### src/rtl/sync_fifo_pkg.sv
// Shared types and helpers for the single-clock show-ahead FIFO.
// Optional occupancy output is enabled by defining SYNC_FIFO_COUNT_EN.
package sync_fifo_pkg;

  localparam int DefWordLength = 8;
  localparam int DefAddrBits   = 4;

  typedef logic [DefAddrBits-1:0] ptr_t;
  typedef logic [DefAddrBits:0]   cnt_t;

  typedef enum logic [1:0] {
    OpIdle,
    OpWr,
    OpRd,
    OpBoth
  } fifo_op_e;

  function automatic int fifo_depth(input int addr_bits);
    return 1 << addr_bits;
  endfunction

endpackage

### src/rtl/sync_fifo_if.sv
// Producer/consumer bundle of the FIFO; count_o exists only when
// SYNC_FIFO_COUNT_EN is defined.
interface sync_fifo_if
  import sync_fifo_pkg::*;
#(
  parameter int WordLength = DefWordLength,
  parameter int AddrBits   = DefAddrBits
) ();

  logic                  rd_i;
  logic                  wr_i;
  logic [WordLength-1:0] w_data_i;
  logic [WordLength-1:0] r_data_o;
  logic                  empty_o;
  logic                  full_o;
`ifdef SYNC_FIFO_COUNT_EN
  logic [AddrBits:0]     count_o;
`endif

  modport master (
    output rd_i,
    output wr_i,
    output w_data_i,
    input  r_data_o,
    input  empty_o,
`ifdef SYNC_FIFO_COUNT_EN
    input  count_o,
`endif
    input  full_o
  );

  modport slave (
    input  rd_i,
    input  wr_i,
    input  w_data_i,
    output r_data_o,
    output empty_o,
`ifdef SYNC_FIFO_COUNT_EN
    output count_o,
`endif
    output full_o
  );

endinterface

### src/rtl/sync_fifo_regfile.sv
// FIFO storage: synchronous write, asynchronous read, never cleared.
module sync_fifo_regfile
  import sync_fifo_pkg::*;
#(
  parameter int WordLength = DefWordLength,
  parameter int AddrBits   = DefAddrBits
) (
  input  logic                  clk,
  input  logic                  we,
  input  logic [AddrBits-1:0]   waddr,
  input  logic [WordLength-1:0] wdata,
  input  logic [AddrBits-1:0]   raddr,
  output logic [WordLength-1:0] rdata
);

  localparam int Depth = fifo_depth(AddrBits);

  logic [WordLength-1:0] mem [Depth];

  always_ff @(posedge clk) begin
    if (we) begin
      mem[waddr] <= wdata;
    end
  end

  assign rdata = mem[raddr];

endmodule

### src/rtl/sync_fifo.sv
// Single-clock show-ahead FIFO with registered full/empty flags.
// Define SYNC_FIFO_COUNT_EN to add the registered count_o output.
module sync_fifo
  import sync_fifo_pkg::*;
#(
  parameter int WordLength = DefWordLength,
  parameter int AddrBits   = DefAddrBits
) (
  input  logic       clk_i,
  input  logic       rst_i,
  sync_fifo_if.slave bus
);

  logic [AddrBits-1:0]   wr_ptr;
  logic [AddrBits-1:0]   rd_ptr;
  logic [AddrBits-1:0]   wr_nxt;
  logic [AddrBits-1:0]   rd_nxt;
  logic                  empty_q;
  logic                  full_q;
  logic                  wr_acc;
  logic                  rd_acc;
  logic [WordLength-1:0] rdata;
  fifo_op_e              op;

  // A full FIFO still takes a write when the same edge frees a slot.
  assign wr_acc = bus.wr_i & (~full_q | bus.rd_i);
  assign rd_acc = bus.rd_i & ~empty_q;
  assign wr_nxt = wr_ptr + 1'b1;
  assign rd_nxt = rd_ptr + 1'b1;

  always_comb begin
    op = OpIdle;
    unique case (1'b1)
      (wr_acc & rd_acc):  op = OpBoth;
      (wr_acc & ~rd_acc): op = OpWr;
      (rd_acc & ~wr_acc): op = OpRd;
      default:            op = OpIdle;
    endcase
  end

  always_ff @(posedge clk_i) begin
    if (!rst_i) begin
      wr_ptr  <= '0;
      rd_ptr  <= '0;
      empty_q <= 1'b1;
      full_q  <= 1'b0;
    end else begin
      if (wr_acc) begin
        wr_ptr <= wr_nxt;
      end
      if (rd_acc) begin
        rd_ptr <= rd_nxt;
      end
      unique case (op)
        OpWr: begin
          empty_q <= 1'b0;
          full_q  <= (wr_nxt == rd_ptr);
        end
        OpRd: begin
          full_q  <= 1'b0;
          empty_q <= (rd_nxt == wr_ptr);
        end
        default: begin
        end
      endcase
    end
  end

`ifdef SYNC_FIFO_COUNT_EN
  logic [AddrBits:0] cnt;

  always_ff @(posedge clk_i) begin
    if (!rst_i) begin
      cnt <= '0;
    end else begin
      unique case (op)
        OpWr:    cnt <= cnt + 1'b1;
        OpRd:    cnt <= cnt - 1'b1;
        default: cnt <= cnt;
      endcase
    end
  end

  assign bus.count_o = cnt;
`endif

  sync_fifo_regfile #(
    .WordLength (WordLength),
    .AddrBits   (AddrBits)
  ) u_regfile (
    .clk   (clk_i),
    .we    (wr_acc),
    .waddr (wr_ptr),
    .wdata (bus.w_data_i),
    .raddr (rd_ptr),
    .rdata (rdata)
  );

  assign bus.r_data_o = rdata;
  assign bus.empty_o  = empty_q;
  assign bus.full_o   = full_q;

endmodule

### src/flat_wrapper.sv
// flat-port wrapper written by rule: the top's interface ports become plain ports
module sync_fifo_flat import sync_fifo_pkg::*;
#(
  parameter int WordLength = DefWordLength,
  parameter int AddrBits   = DefAddrBits
)
  (clk_i, rst_i, bus_rd_i, bus_wr_i, bus_w_data_i, bus_r_data_o, bus_empty_o, bus_full_o);
  sync_fifo_if #(.WordLength(WordLength), .AddrBits(AddrBits)) bus_i ();
  input  logic clk_i;
  input  logic rst_i;
  input wire logic [$bits(bus_i.rd_i)-1:0] bus_rd_i;
  input wire logic [$bits(bus_i.wr_i)-1:0] bus_wr_i;
  input wire logic [$bits(bus_i.w_data_i)-1:0] bus_w_data_i;
  output wire logic [$bits(bus_i.r_data_o)-1:0] bus_r_data_o;
  output wire logic [$bits(bus_i.empty_o)-1:0] bus_empty_o;
  output wire logic [$bits(bus_i.full_o)-1:0] bus_full_o;
  assign bus_i.rd_i = bus_rd_i;
  assign bus_i.wr_i = bus_wr_i;
  assign bus_i.w_data_i = bus_w_data_i;
  assign bus_r_data_o = bus_i.r_data_o;
  assign bus_empty_o = bus_i.empty_o;
  assign bus_full_o = bus_i.full_o;
  sync_fifo #(.WordLength(WordLength), .AddrBits(AddrBits)) u_core (.clk_i(clk_i), .rst_i(rst_i), .bus(bus_i));
endmodule
### config.mk
export PLATFORM = asap7
export DESIGN_NAME = sync_fifo_flat
export DESIGN_NICKNAME = d
export VERILOG_FILES = /design/src/rtl/sync_fifo_pkg.sv /design/src/rtl/sync_fifo_if.sv /design/src/rtl/sync_fifo_regfile.sv /design/src/rtl/sync_fifo.sv /design/src/flat_wrapper.sv
export SDC_FILE = /design/constraint.sdc
export NUM_CORES = 1
export LEC_CHECK = 0
export ABC_AREA = 0
export CELL_PAD_IN_SITES_DETAIL_PLACEMENT = 1
export CELL_PAD_IN_SITES_GLOBAL_PLACEMENT = 2
export CORE_UTILIZATION = 40
export CORNER = TC
export DETAILED_ROUTE_END_ITERATION = 10
export DONT_BUFFER_PORTS = 1
export GPL_TIMING_DRIVEN = 0
export PLACE_DENSITY = 0.82
export SKIP_CTS_REPAIR_TIMING = 1
export SYNTH_ARGS = -nofsm -noshare
export SYNTH_HDL_FRONTEND = slang
export SYNTH_HIERARCHICAL = 1
export SYNTH_MINIMUM_KEEP_SIZE = 0
export SYNTH_SLANG_ARGS = --single-unit
### constraint.sdc
# times in ps, capacitances in fF
create_clock -name clk_i -period 340 [get_ports clk_i]
set_clock_uncertainty 20 [all_clocks]
set_input_delay 17 -clock clk_i [delete_from_list [all_inputs] [get_ports clk_i]]
set_output_delay 17 -clock clk_i [all_outputs]
set_load 10 [all_outputs]
### asap7_excerpts/config.mk
# From asap7/config.mk (excerpt)
# The design's config.mk overrides what is set with ?=.
export DONT_USE_CELLS          = *x1p*_ASAP7* *xp*_ASAP7*
export DONT_USE_CELLS          += SDF* ICG*
export MIN_ROUTING_LAYER       ?= M2
export MIN_CLK_ROUTING_LAYER   ?= M4
export MAX_ROUTING_LAYER       ?= M7
### asap7_excerpts/tech.lef
# From asap7/lef/asap7_tech_1x_201209.lef (excerpt)
LAYER M2
  TYPE ROUTING ;
  DIRECTION HORIZONTAL ;
  WIDTH 0.018 ;
  PITCH 0.045 0.036 ;
END M2
LAYER M3
  TYPE ROUTING ;
  DIRECTION VERTICAL ;
  PITCH 0.036 ;
  WIDTH 0.018 ;
END M3
LAYER M4
  TYPE ROUTING ;
  DIRECTION HORIZONTAL ;
  PITCH 0.048 ;
  WIDTH 0.024 ;
END M4
LAYER M5
  TYPE ROUTING ;
  DIRECTION VERTICAL ;
  PITCH 0.048 ;
  WIDTH 0.024 ;
END M5
LAYER M6
  TYPE ROUTING ;
  DIRECTION HORIZONTAL ;
  PITCH 0.064 ;
  WIDTH 0.032 ;
END M6
LAYER M7
  TYPE ROUTING ;
  DIRECTION VERTICAL ;
  PITCH 0.064 ;
  WIDTH 0.032 ;
  TYPE ROUTING ;
  DIRECTION VERTICAL ;
END M7
# From asap7/lef/asap7sc7p5t_28_R_1x_220121a.lef (excerpt)
SITE asap7sc7p5t
  CLASS CORE ;
  SIZE 0.054 BY 0.270 ;
END asap7sc7p5t
### asap7_excerpts/setRC.tcl
# From asap7/setRC.tcl (excerpt)
# kohm/um and fF/um, for estimates until the routed wires are extracted.
set_layer_rc -layer M2 -resistance 4.62311E-02 -capacitance 1.84542E-01
set_layer_rc -layer M3 -resistance 3.63251E-02 -capacitance 1.53955E-01
set_layer_rc -layer M4 -resistance 2.03083E-02 -capacitance 1.89434E-01
set_layer_rc -layer M5 -resistance 1.93005E-02 -capacitance 1.71593E-01
set_layer_rc -layer M6 -resistance 1.18619E-02 -capacitance 1.76146E-01
set_layer_rc -layer M7 -resistance 1.25311E-02 -capacitance 1.47030E-01
set_wire_rc -signal -resistance 3.23151E-02 -capacitance 1.73323E-01
set_wire_rc -clock -resistance 5.13971E-02 -capacitance 1.44549E-01
### asap7_excerpts/cells.lib
/* Parts of the Liberty data used for synthesis and timing (excerpt, values as in the source).
   Cells: for some kinds of gate, the type with the most total area after synthesis of the first
   run. It also covers part of the worst setup path after synthesis of the first run. Some of that
   path's arcs have their delay table, in full. Further tables are examples, with their first few
   index points only. All files have the units and conditions of the first. Everything else is left
   out. */
/* asap7/lib/NLDM/asap7sc7p5t_INVBUF_RVT_TT_nldm_220122.lib.gz */
library (asap7sc7p5t_INVBUF_RVT_TT_nldm_211120) {
  delay_model : table_lookup;
  capacitive_load_unit (1,ff);
  leakage_power_unit : "1pW";
  time_unit : "1ps";
  voltage_unit : "1V";
  nom_temperature : 25;
  nom_voltage : 0.7;
  operating_conditions (PVT_0P7V_25C) {
    process : 1;
    temperature : 25;
    voltage : 0.7;
  }
  lu_table_template (delay_template_7x7_x1) {
    variable_1 : input_net_transition;
    variable_2 : total_output_net_capacitance;
  }
  cell (BUFx3_ASAP7_75t_R) {
    area : 0.08748;
    pin (Y) {
      direction : output;
      function : "A";
      max_capacitance : 92.16;
      timing () {
        related_pin : "A";
        timing_sense : positive_unate;
        timing_type : combinational;
        cell_fall (delay_template_7x7_x1) {
          index_1 ("5, 10, 20, 40, 80, 160, 320");
          index_2 ("1.44, 2.88, 5.76, 11.52, 23.04, 46.08, 92.16");
          values ( \
            "16.6395, 18.8667, 22.6254, 29.2754, 41.9648, 67.0208, 116.975", \
            "18.3329, 20.5664, 24.3236, 30.9962, 43.6936, 68.7655, 118.733", \
            "22.0225, 24.2364, 27.9728, 34.4761, 47.1618, 72.2073, 122.171", \
            "28.2286, 30.5576, 34.4179, 41.1153, 53.6814, 78.6843, 128.637", \
            "36.802, 39.3076, 43.3931, 50.3196, 63.009, 88.0221, 137.98", \
            "48.5232, 51.374, 55.7983, 62.9923, 75.8811, 100.929, 150.946", \
            "64.3952, 67.6884, 72.6856, 80.5673, 93.6845, 118.575, 168.232" \
          );
        }
      }
    }
    pin (A) {
      direction : input;
      capacitance : 0.62959;
    }
  }
  cell (INVx1_ASAP7_75t_R) {
    area : 0.04374;
    pin (Y) {
      direction : output;
      function : "!A";
      max_capacitance : 46.08;
      timing () {
        related_pin : "A";
        timing_sense : negative_unate;
        timing_type : combinational;
        cell_rise (delay_template_7x7_x1) {
          index_1 ("5, 10, 20, 40, 80, 160, 320");
          index_2 ("0.72, 1.44, 2.88, 5.76, 11.52, 23.04, 46.08");
          values ( \
            "6.90715, 9.84125, 15.5755, 26.9756, 49.6911, 95.0852, 185.841", \
            "8.69936, 11.6159, 17.3129, 28.738, 51.4415, 96.774, 187.526", \
            "11.5932, 15.2686, 21.1646, 32.4575, 55.0418, 100.506, 191.151", \
            "15.6899, 20.6986, 28.2361, 39.9619, 62.513, 107.798, 198.791", \
            "21.0838, 28.1233, 38.7407, 54.3196, 77.9532, 123.03, 213.516", \
            "28.5652, 38.3047, 53.061, 74.7708, 106.1, 154.007, 243.749", \
            "38.8422, 52.0426, 72.259, 102.852, 146.785, 210.057, 305.864" \
          );
        }
      }
    }
    pin (A) {
      direction : input;
      capacitance : 0.619928;
    }
  }
}
/* asap7/lib/NLDM/asap7sc7p5t_OA_RVT_TT_nldm_211120.lib.gz */
library (asap7sc7p5t_OA_RVT_TT_nldm_211120) {
  cell (OA21x2_ASAP7_75t_R) {
    area : 0.10206;
    leakage_power () {
      value : 177.822;
    }
    pin (Y) {
      direction : output;
      function : "(A1 * B) + (A2 * B)";
      max_capacitance : 92.16;
    }
    pin (A1) {
      direction : input;
      capacitance : 0.554684;
    }
    pin (A2) {
      direction : input;
      capacitance : 0.584891;
    }
    pin (B) {
      direction : input;
      capacitance : 0.572654;
    }
  }
}
/* asap7/lib/NLDM/asap7sc7p5t_SEQ_RVT_TT_nldm_220123.lib */
library (asap7sc7p5t_SEQ_RVT_TT_nldm_220123) {
  power_lut_template (passive_power_template_7x1) {
    variable_1 : input_transition_time;
  }
  cell (DFFHQNx1_ASAP7_75t_R) {
    area : 0.2916;
    leakage_power () {
      value : 229.737;
    }
    pin (QN) {
      direction : output;
      function : "IQN";
      max_capacitance : 46.08;
    }
    pin (CLK) {
      direction : input;
      capacitance : 0.474736;
      internal_power () {
        when : "(!D * !QN)";
        fall_power (passive_power_template_7x1) {
          index_1 ("5, 10");
          values ( \
            "0.573837, 0.570405" \
          );
        }
      }
    }
    pin (D) {
      direction : input;
      capacitance : 0.558822;
    }
    ff (IQN,IQNN) {
      clocked_on : "CLK";
      next_state : "!D";
    }
  }
}
/* asap7/lib/NLDM/asap7sc7p5t_SIMPLE_RVT_TT_nldm_211120.lib.gz */
library (asap7sc7p5t_SIMPLE_RVT_TT_nldm_211120) {
  power_lut_template (power_template_7x7_x1) {
    variable_1 : input_transition_time;
    variable_2 : total_output_net_capacitance;
  }
  cell (NAND2x1_ASAP7_75t_R) {
    area : 0.08748;
    leakage_power () {
      value : 91.2355;
    }
    pin (Y) {
      direction : output;
      function : "(!A) + (!B)";
      max_capacitance : 46.08;
      internal_power () {
        related_pin : "B";
        rise_power (power_template_7x7_x1) {
          index_1 ("5, 10");
          index_2 ("0.72, 1.44");
          values ( \
            "0.193895, 0.201608", \
            "0.186267, 0.19231" \
          );
        }
      }
    }
    pin (A) {
      direction : input;
      capacitance : 0.990183;
    }
    pin (B) {
      direction : input;
      capacitance : 0.990331;
    }
  }
}
# Use of the excerpt's cells after synthesis of the first run
# cell count area_um2
set synth_cell_usage {}
lappend synth_cell_usage {DFFHQNx1 138 40.241}
lappend synth_cell_usage {NAND2x1 168 14.697}
lappend synth_cell_usage {OA21x2 99 10.104}
lappend synth_cell_usage {INVx1 74 3.237}
lappend synth_cell_usage {BUFx3 11 0.962}
lappend synth_cell_usage {{other types (26)} 279 30.968}
lappend synth_cell_usage {total 769 100.208}

# Slew, load and delay along the worst setup path after synthesis of the first run
# OpenSTA, ideal clock, no wires.
dict set report synth_launch {
  path_kind {flip-flop to flip-flop}
  launch_clock_arrival_ps 0.0
}
# cell pins edges input_slew_ps fanout load_cap_fF cell_delay_ps
set synth_path_arcs {}
lappend synth_path_arcs {DFFHQNx1 {CLK to QN} {rise to rise} 0.0 3 2.87 57.9}
lappend synth_path_arcs {OAI21x1 {A1 to Y} {rise to fall} 37.0 3 2.01 17.7}
lappend synth_path_arcs {INVx1 {A to Y} {fall to rise} 20.7 8 6.41 35.3}
lappend synth_path_arcs {INVx2 {A to Y} {rise to fall} 58.7 8 3.99 23.1}
lappend synth_path_arcs {OR5x1 {C to Y} {fall to fall} 26.0 1 0.63 46.8}
lappend synth_path_arcs {BUFx3 {A to Y} {fall to fall} 15.5 7 7.14 27.9}
lappend synth_path_arcs {BUFx6f {A to Y} {fall to fall} 20.5 10 6.66 24.2}
lappend synth_path_arcs {NAND2x1 {B to Y} {fall to rise} 12.4 1 0.57 10.3}
lappend synth_path_arcs {OA21x2 {B to Y} {rise to rise} 16.1 1 0.56 22.1}
dict set report synth_path_end {
  arrival_time_ps 265.2
  required_ps 302.0
  path_slack_ps 36.8
}

==> results of run 1 <==
through the flow:
stage                     worst slack [ps]  hold WS, ps
after floorplan                       36.8         5.20
after global placement               0.999         5.94
after detailed placement             -3.48         6.14
after CTS                            -88.3        -85.9
after global routing                 -59.4         2.92
final                                -48.4         6.77
synth_stat cells, drive strengths merged:
cell type,instances
NAND2,168
DFFHQN,138
OA21,99
INV,81
BUF,68
OA211,64
AO21,35
NOR2,33
OA33,16
AND2,13
AND3,11
XNOR2,9
OR5,7
OR4,6
XOR2,5
OR2,4
OR3,4
AO22,2
AOI21,2
OAI21,2
AND4,1
AOI211,1
final cells by class:
| type | instances | area [um2] | area share [%] |
|---|---|---|---|
| Buffer | 68 | 8.85 | 7.60 |
| Clock buffer | 21 | 4.56 | 3.92 |
| Clock inverter | 11 | 1.98 | 1.70 |
| Inverter | 81 | 3.76 | 3.23 |
| Multi-Input combinational cell | 482 | 48.7 | 41.8 |
| Sequential cell | 138 | 40.3 | 34.6 |
| Tap cell | 116 | 3.38 | 2.91 |
| Timing Repair Buffer | 67 | 4.91 | 4.22 |
metal layers:
layer | vias up | part of all wire (%)
M7 | - | 0
M6 | 0 | 0
M5 | 0 | 1.1
M4 | 28 | 7.9
M3 | 343 | 51
M2 | 4068 | 40
M1 | 2724 | -
sequential cells by signal, indices dropped and copies added (netlist names):
name	cells
u_core/bus.empty_o	1
u_core/bus.full_o	1
u_core/rd_ptr	4
u_core/u_regfile/mem	128
u_core/wr_ptr	4
worst paths after layout:
kind,from,to,slack [ps],depth (start not counted)
setup / recovery,u_core/rd_ptr[1],bus_r_data_o[3],-48,7
hold reg to reg,u_core/u_regfile/mem[4][7],u_core/u_regfile/mem[4][7],46,2
setup reg to reg,u_core/bus.full_o,u_core/u_regfile/mem[8][6],13,9
hold / removal,bus_w_data_i[5],u_core/u_regfile/mem[6][5],7,5
power by group:
part | total (mW) | internal [mW] | switching, mW | leakage, nW
Clock | 0.527 | 0.302 | 0.225 | 8.31
Combinational | 0.312 | 0.167 | 0.146 | 81.7
Sequential | 0.637 | 0.586 | 0.0510 | 30.3
critical path, stage by stage, from the launching register on:
cell	delay [ps]
DFFHQNx2	69
INVx3	18
BUFx12f	23
BUFx6f	25
NAND2x1	11
OA211x2	36
OA33x2	45
AND2x4	30
kinds of logic (layout without fill, tap and decap cells):
group | Yosys count | count (layout) | synth area share (%)
AND/OR/NAND/NOR | 247 | 247 | 21.9
AO/OA/AOI/OAI | 221 | 221 | 23.9
flip-flops | 138 | 138 | 40.2
buffers and inverters | 149 | 248 | 11.7
XOR/XNOR | 14 | 14 | 2.28
==> results.cfg, run 1 <==
[sta]
hold_viol = 0
max_freq_mhz = 2570
tns_ps = -366
setup_viol = 8
maxSlewViolCount = 0
worstMarginPinSlew_ps = 99.0
slew_headroom_pct = 69.1
min_period_ps = 388
worst_slack_ps = -48.4
finalCritPeriodShare_pct = 114
rsz0062_at_grt = yes

[clock_network]
clock_sinks = 138
clock_path_buffers = 2
clock-root-buffer = BUFx4
htree_levels = 4
cts_tree = built
insertion_delay_ps = 86
clk_pin_slew_worst_paths_ps = 17
numCtsBuffers = 17

[placed_design]
dp_cells = 885
port_buffers = 0
gp_congestion = 0.586
post_dp_cell_area_um2 = 104
dp_hpwl_mm = 1.77

[cells_and_area]
layout_commonest_cell = NAND2x1
antenna_cells = 0
stdcell_area_um2 = 116
fill_cells = 1572
drive_gt1_share_pct = 45.4
mostFrequentLayoutCells = NAND2x1 (167), DFFHQNx1 (137), OA21x2 (99)
final_core_util_pct = 47.2
area_growth_pct = 16.2
final_cells = 984
nNetsFinal = 867

[floorplan]
die_area_um2 = 318
boundaryPins = 22
initial_utilization_pct = 40.6
dieHeight_um = 17.8
rows = 58
core_area_um2 = 247
die_x_um = 17.8

[status]
violations = setup timing
status = complete, but fails checks

[route]
vias = 7163
drc_errors = 0
wl_m3_mm = 1.29
drtAntennaViolNets = 0
wl_per_cell_um = 2.59
drtIter0Drc = 118
wirelength_mm = 2.55
wl_m4_um = 201
vias_per_cell = 7.28
wirelength_m2_mm = 1.03
firstDrtPassIters = 4

[grt]
grtUsagem4_pct = 2.75
grt_max_degree = 17
grt.overflow.total = 0
grt_first_pass_wirelength_mm = 3.61
grt.busiest_layer = M2
track_usage_pct = 9.34
gr-usage-m3_pct = 19.3
m2_usage_pct = 21.7
grt_pass1_vias = 6408

[pwr]
ir_worst_vdd_mv = 4.10
p_leak_nw = 120
powerDensity_nw_per_um2 = 12700
power.total_mw = 1.48

[synth]
ys_seq_area_share_pct = 40.2
synth_warnings = 34
syn_nets = 781
synth_area_um2 = 100
synth_largest_area_cell = DFFHQNx1
synth_area_leaders = DFFHQNx1 (40%), NAND2x1 (15%), OA21x2 (10%), OA211x2 (7.4%), BUFx6f (4.2%)
ys_ff_latch = 138
syn_area_per_cell_um2 = 0.130
synthCells = 769
synth.distinct_cells = 31
synth_top_area_share_pct = 40.2

[setup_path]
path_max_fanout = 10
endpoint_kind = output pin
crit_arrival_ps = 351
required_ps = 303
setup.worst_path.start_class = flip-flop
crit_type = flip-flop to output pin

[job]
cap_viol_max_count = 0

[worst_hold_path]
hp-class = input pin to flip-flop
Power figures use the tool's default switching activity.
==> run 2, diff against run 1 <==
==> constraint.sdc (replaced) <==
# times in ps, capacitances in fF
create_clock -name clk_i -period 340 [get_ports clk_i]
set_clock_uncertainty 20 [all_clocks]
set_input_delay 17 -clock clk_i [delete_from_list [all_inputs] [get_ports clk_i]]
set_output_delay 17 -clock clk_i [all_outputs]
set_load 5 [all_outputs]
==> run 2 against run 1 <==
Against the previous run: the run still ends with setup timing unresolved; register-to-register slack hardly changed; utilization hardly changed; maximum frequency increased by 0.88%; critical path depth stayed put; combinational power decreased by 6%; die area is the same; global-route usage unchanged; final area hardly changed; power shrank 1.2%; critical path type unchanged; critical endpoint unchanged.
==> results.cfg, run 2 (synthesis results as in run 1) <==
[sta]
fin_hold_ws_ps = 6.33
setup_viol = 8
worst_slack_ps = -45.0
min_period_ps = 385
hold_viol = 0
worstMarginPinSlew_ps = 66.0
slew_headroom_pct = 79.4
rsz0062_at_grt = yes
max_freq_mhz = 2600
finalCritPeriodShare_pct = 113
maxSlewViolCount = 0
tns_ps = -340

[cells_and_area]
final_core_util_pct = 47.2
reg_top3 = u_core/u_regfile/mem x128, u_core/rd_ptr x4, u_core/wr_ptr x4
nNetsFinal = 867
antenna_cells = 0
layout_commonest_cell = NAND2x1
drive_gt1_share_pct = 45.4
largest_reg_flops = 128
mostFrequentLayoutCells = NAND2x1 (167), DFFHQNx1 (137), OA21x2 (99)
area_growth_pct = 16.3
top_register = u_core/u_regfile/mem

[setup_path]
path_delay_family = compound AO/OA/AOI/OAI gates
crit_arrival_ps = 348
cp_cell_sequence = INVx3 > BUFx12f > BUFx12f > NAND2x2 > OA211x2 > OA33x2 > AND2x4
critPathBufInv = 3
slowest_delay_ps = 69
worst_path_most_repeated_cell = BUFx12f
endpoint_kind = output pin
required_ps = 303
path_max_fanout = 10
setup.worst_path.start_class = flip-flop
slowest_stage = DFFHQNx2
crit_type = flip-flop to output pin

[grt]
m2_usage_pct = 21.7
grtUsagem4_pct = 2.75
grt_first_pass_wirelength_mm = 3.61
grt_max_degree = 17
grt.busiest_layer = M2
track_usage_pct = 9.34
grt.overflow.total = 0
gr-usage-m3_pct = 19.3
grt_pass1_vias = 6408

[job]
cap_viol_max_count = 0

[clock_network]
insertion_delay_ps = 86
numCtsBuffers = 17
clk_pin_slew_worst_paths_ps = 17
clock-root-buffer = BUFx4
cts_tree = built
clock_path_buffers = 2
clock_sinks = 138
htree_levels = 4

[pwr]
p_leak_nw = 121
powerDensity_nw_per_um2 = 12500
ir_worst_vdd_mv = 3.91

[floorplan]
die_x_um = 17.8
boundaryPins = 22
dieHeight_um = 17.8
rows = 58
die_area_um2 = 318
core_area_um2 = 247
initial_utilization_pct = 40.6

[placed_design]
dp_hpwl_mm = 1.77
port_buffers = 0
gp_congestion = 0.586
place_ws_ps = -3.48

[worst_hold_path]
hp-class = input pin to flip-flop

[route]
drc_errors = 0
drtAntennaViolNets = 0
firstDrtPassIters = 4
wirelength_mm = 2.55
vias_per_cell = 7.22
drtIter0Drc = 138
wl_per_cell_um = 2.59
vias = 7105

[status]
violations = setup timing
status = complete, but fails checks
==> run 2: path summary, 6_finish.rpt <==
kind	from	end	slack [ps]	cells past startpoint
max reg2reg	u_core/bus.full_o	u_core/u_regfile/mem[8][6]	13	9
min reg2reg	u_core/u_regfile/mem[4][7]	u_core/u_regfile/mem[4][7]	46	2
max	u_core/rd_ptr[1]	bus_r_data_o[3]	-45	7
min	bus_w_data_i[5]	u_core/u_regfile/mem[6][5]	6	5
==> run 2: layout make-up <==
cell class              count  area (um2)
multi-input cells         482        48.7
repair buffers             67        4.91
clock inverters            11        1.98
flip-flops and latches    138        40.3
plain buffers              68        9.00
fillers                  1572         130
well taps                 116        3.38
inverters                  81        3.76
clock buffers              21        4.56
==> run 2: worst min-delay path, stage by stage <==
cell	delay, ps
BUFx2	15
BUFx2	17
BUFx2	19
BUFx2	29
OA21x2	27
==> run 2: power by group <==
group	switching (mW)	total, mW	internal, mW
clock	0.225	0.527	0.302
sequential	0.0512	0.637	0.586
combinational	0.128	0.294	0.166
==> run 2: metrics by stage <==
step	std cells	instance area, um2	power [mW]
floorplan	769	100	0.877
global placement	885	104	0.911
detailed placement	885	104	0.915
CTS	917	110	1.43
global route	984	117	1.49
finish	984	117	1.46
==> run 2: metal layers <==
layer | vias to the layer above | wire length, um
M1 | 2724 | -
M2 | 3998 | 1020
M3 | 352 | 1290
M4 | 31 | 211
M5 | 0 | 29
M6 | 0 | 0
M7 | - | 0
==> run 3, diff against run 2 <==
--- a/constraint.sdc
+++ b/constraint.sdc
@@ -3,4 +3,4 @@
 set_clock_uncertainty 20 [all_clocks]
 set_input_delay 17 -clock clk_i [delete_from_list [all_inputs] [get_ports clk_i]]
 set_output_delay 17 -clock clk_i [all_outputs]
-set_load 5 [all_outputs]
+set_load 2 [all_outputs]
==> run 3 against run 2 <==
Against the previous run: largest cell class unchanged; final cell count did not move; sequential power barely moved; highest routed layer unchanged; the run still ends with setup timing unresolved; maximum frequency rose by 0.98%; final area fell by 0.33%; die area did not move; worst setup slack improved by 3.7 ps; sequential share of layout area rose by 0.11 points; via count fell by 0.17%; register-to-register slack barely moved.
==> results.cfg, run 3 (synthesis results as in run 1) <==
[status]
status = complete, but fails checks
violations = setup timing

[setup_path]
worst_path_most_repeated_cell = BUFx12f
path_max_fanout = 10
crit_arrival_ps = 344
cp-startpoint = u_core/rd_ptr[1]
cp_cell_sequence = INVx3 > BUFx12f > BUFx12f > NAND2x1 > OA211x2 > OA33x2 > AND2x2
setup.worst_path.start_class = flip-flop
crit_type = flip-flop to output pin
endpoint_kind = output pin
slowest_delay_ps = 69
timing.rr.start = u_core/bus.full_o
required_ps = 303
slowest_stage = DFFHQNx2

[route]
drtAntennaViolNets = 0
vias = 7093
wirelength_mm = 2.55
drtIter0Drc = 114
drc_errors = 0
wl_per_cell_um = 2.59
vias_per_cell = 7.21
firstDrtPassIters = 4

[placed_design]
gp_congestion = 0.586
dp_hpwl_mm = 1.77
place_ws_ps = -3.48
port_buffers = 0

[sta]
min_period_ps = 381
slew_headroom_pct = 79.4
rsz0062_at_grt = yes
setup_viol = 8
fin_hold_ws_ps = 7.28
worstMarginPinSlew_ps = 66.0
maxSlewViolCount = 0
hold_viol = 0
worst_slack_ps = -41.3
finalCritPeriodShare_pct = 112
max_freq_mhz = 2620

[pwr]
p_sw_mw = 0.393
ir_worst_vdd_mv = 3.75
power.total_mw = 1.44
seqPwrFrac_pct = 44.1
p_int_mw = 1.05
clkPwrFrac_pct = 36.5
comb_power_share_pct = 19.4
p_leak_nw = 120
sw_frac_of_total_pct = 27.2
powerDensity_nw_per_um2 = 12400

[grt]
grt.overflow.total = 0
track_usage_pct = 9.34
grt_first_pass_wirelength_mm = 3.61
grt_max_degree = 17
grt_pass1_vias = 6408

[floorplan]
die_area_um2 = 318
rows = 58
core_area_um2 = 247
initial_utilization_pct = 40.6
dieHeight_um = 17.8
boundaryPins = 22
die_x_um = 17.8

[cells_and_area]
top_register = u_core/u_regfile/mem
drive_gt1_share_pct = 45.4
largest_reg_flops = 128
mostFrequentLayoutCells = NAND2x1 (167), DFFHQNx1 (137), OA21x2 (99)
antenna_cells = 0
final_core_util_pct = 47.0
area_growth_pct = 15.9
layout_commonest_cell = NAND2x1
reg_top3 = u_core/u_regfile/mem x128, u_core/rd_ptr x4, u_core/wr_ptr x4
nNetsFinal = 867

[job]
cap_viol_max_count = 0

[clock_network]
htree_levels = 4
clock_path_buffers = 2
clk_pin_slew_worst_paths_ps = 17
cts_tree = built
clock-root-buffer = BUFx4
clock_sinks = 138
numCtsBuffers = 17
insertion_delay_ps = 86

[worst_hold_path]
hp-class = input pin to flip-flop
hp-start = bus_w_data_i[5]
==> run 3: path summary, 6_finish.rpt <==
check	endpoint	slack (ps)	depth (start not counted)
max reg2reg	u_core/u_regfile/mem[8][6]	14	9
min reg2reg	u_core/u_regfile/mem[4][7]	46	2
min	u_core/u_regfile/mem[6][5]	7	5
max	bus_r_data_o[4]	-41	7
==> run 3: final cells by class <==
type / instances / area (um2)
Clock buffer: 21 / 4.56
Inverter: 81 / 3.76
Buffer: 68 / 8.85
Tap cell: 116 / 3.38
Timing Repair Buffer: 67 / 4.91
Clock inverter: 11 / 1.98
Sequential cell: 138 / 40.3
Fill cell: 1573 / 131
Multi-Input combinational cell: 482 / 48.4
==> run 3: layer usage <==
metal | up-vias | wire length, um | part of all wire [%] | track usage (%)
M7 | - | 0 | 0 | 0
M6 | 0 | 0 | 0 | 0
M5 | 0 | 29 | 1.1 | 1.64
M4 | 30 | 204 | 8.0 | 2.75
M3 | 320 | 1290 | 51 | 19.3
M2 | 4019 | 1030 | 40 | 21.7
M1 | 2724 | - | - | -
==> run 3: through the flow <==
stage	setup TNS (ps)	cells	area, um2
after global placement	0	885	104
after global routing	-395	984	116
final	-310	984	116
after floorplan	0	769	100
after CTS	-578	917	110
after detailed placement	-5.39	885	104
==> run 3: power groups by stage <==
stage	Clock [mW]	Combinational, mW	Sequential, mW
2_1_floorplan	0	0.221	0.646
3_3_place_gp	0	0.250	0.650
3_5_place_dp	0	0.253	0.652
4_1_cts	0.530	0.254	0.637
5_1_grt	0.548	0.291	0.640
6_report	0.527	0.280	0.637
==> run 3: critical path, delay by kind of cell, from the launching register on <==
| family | cells | cell delay, ps |
|---|---|---|
| and+or+nand+nor | 2 | 35 |
| AOI/OAI and AO/OA | 2 | 82 |
| buffers and inverters | 3 | 64 |
| DFF | 1 | 69 |
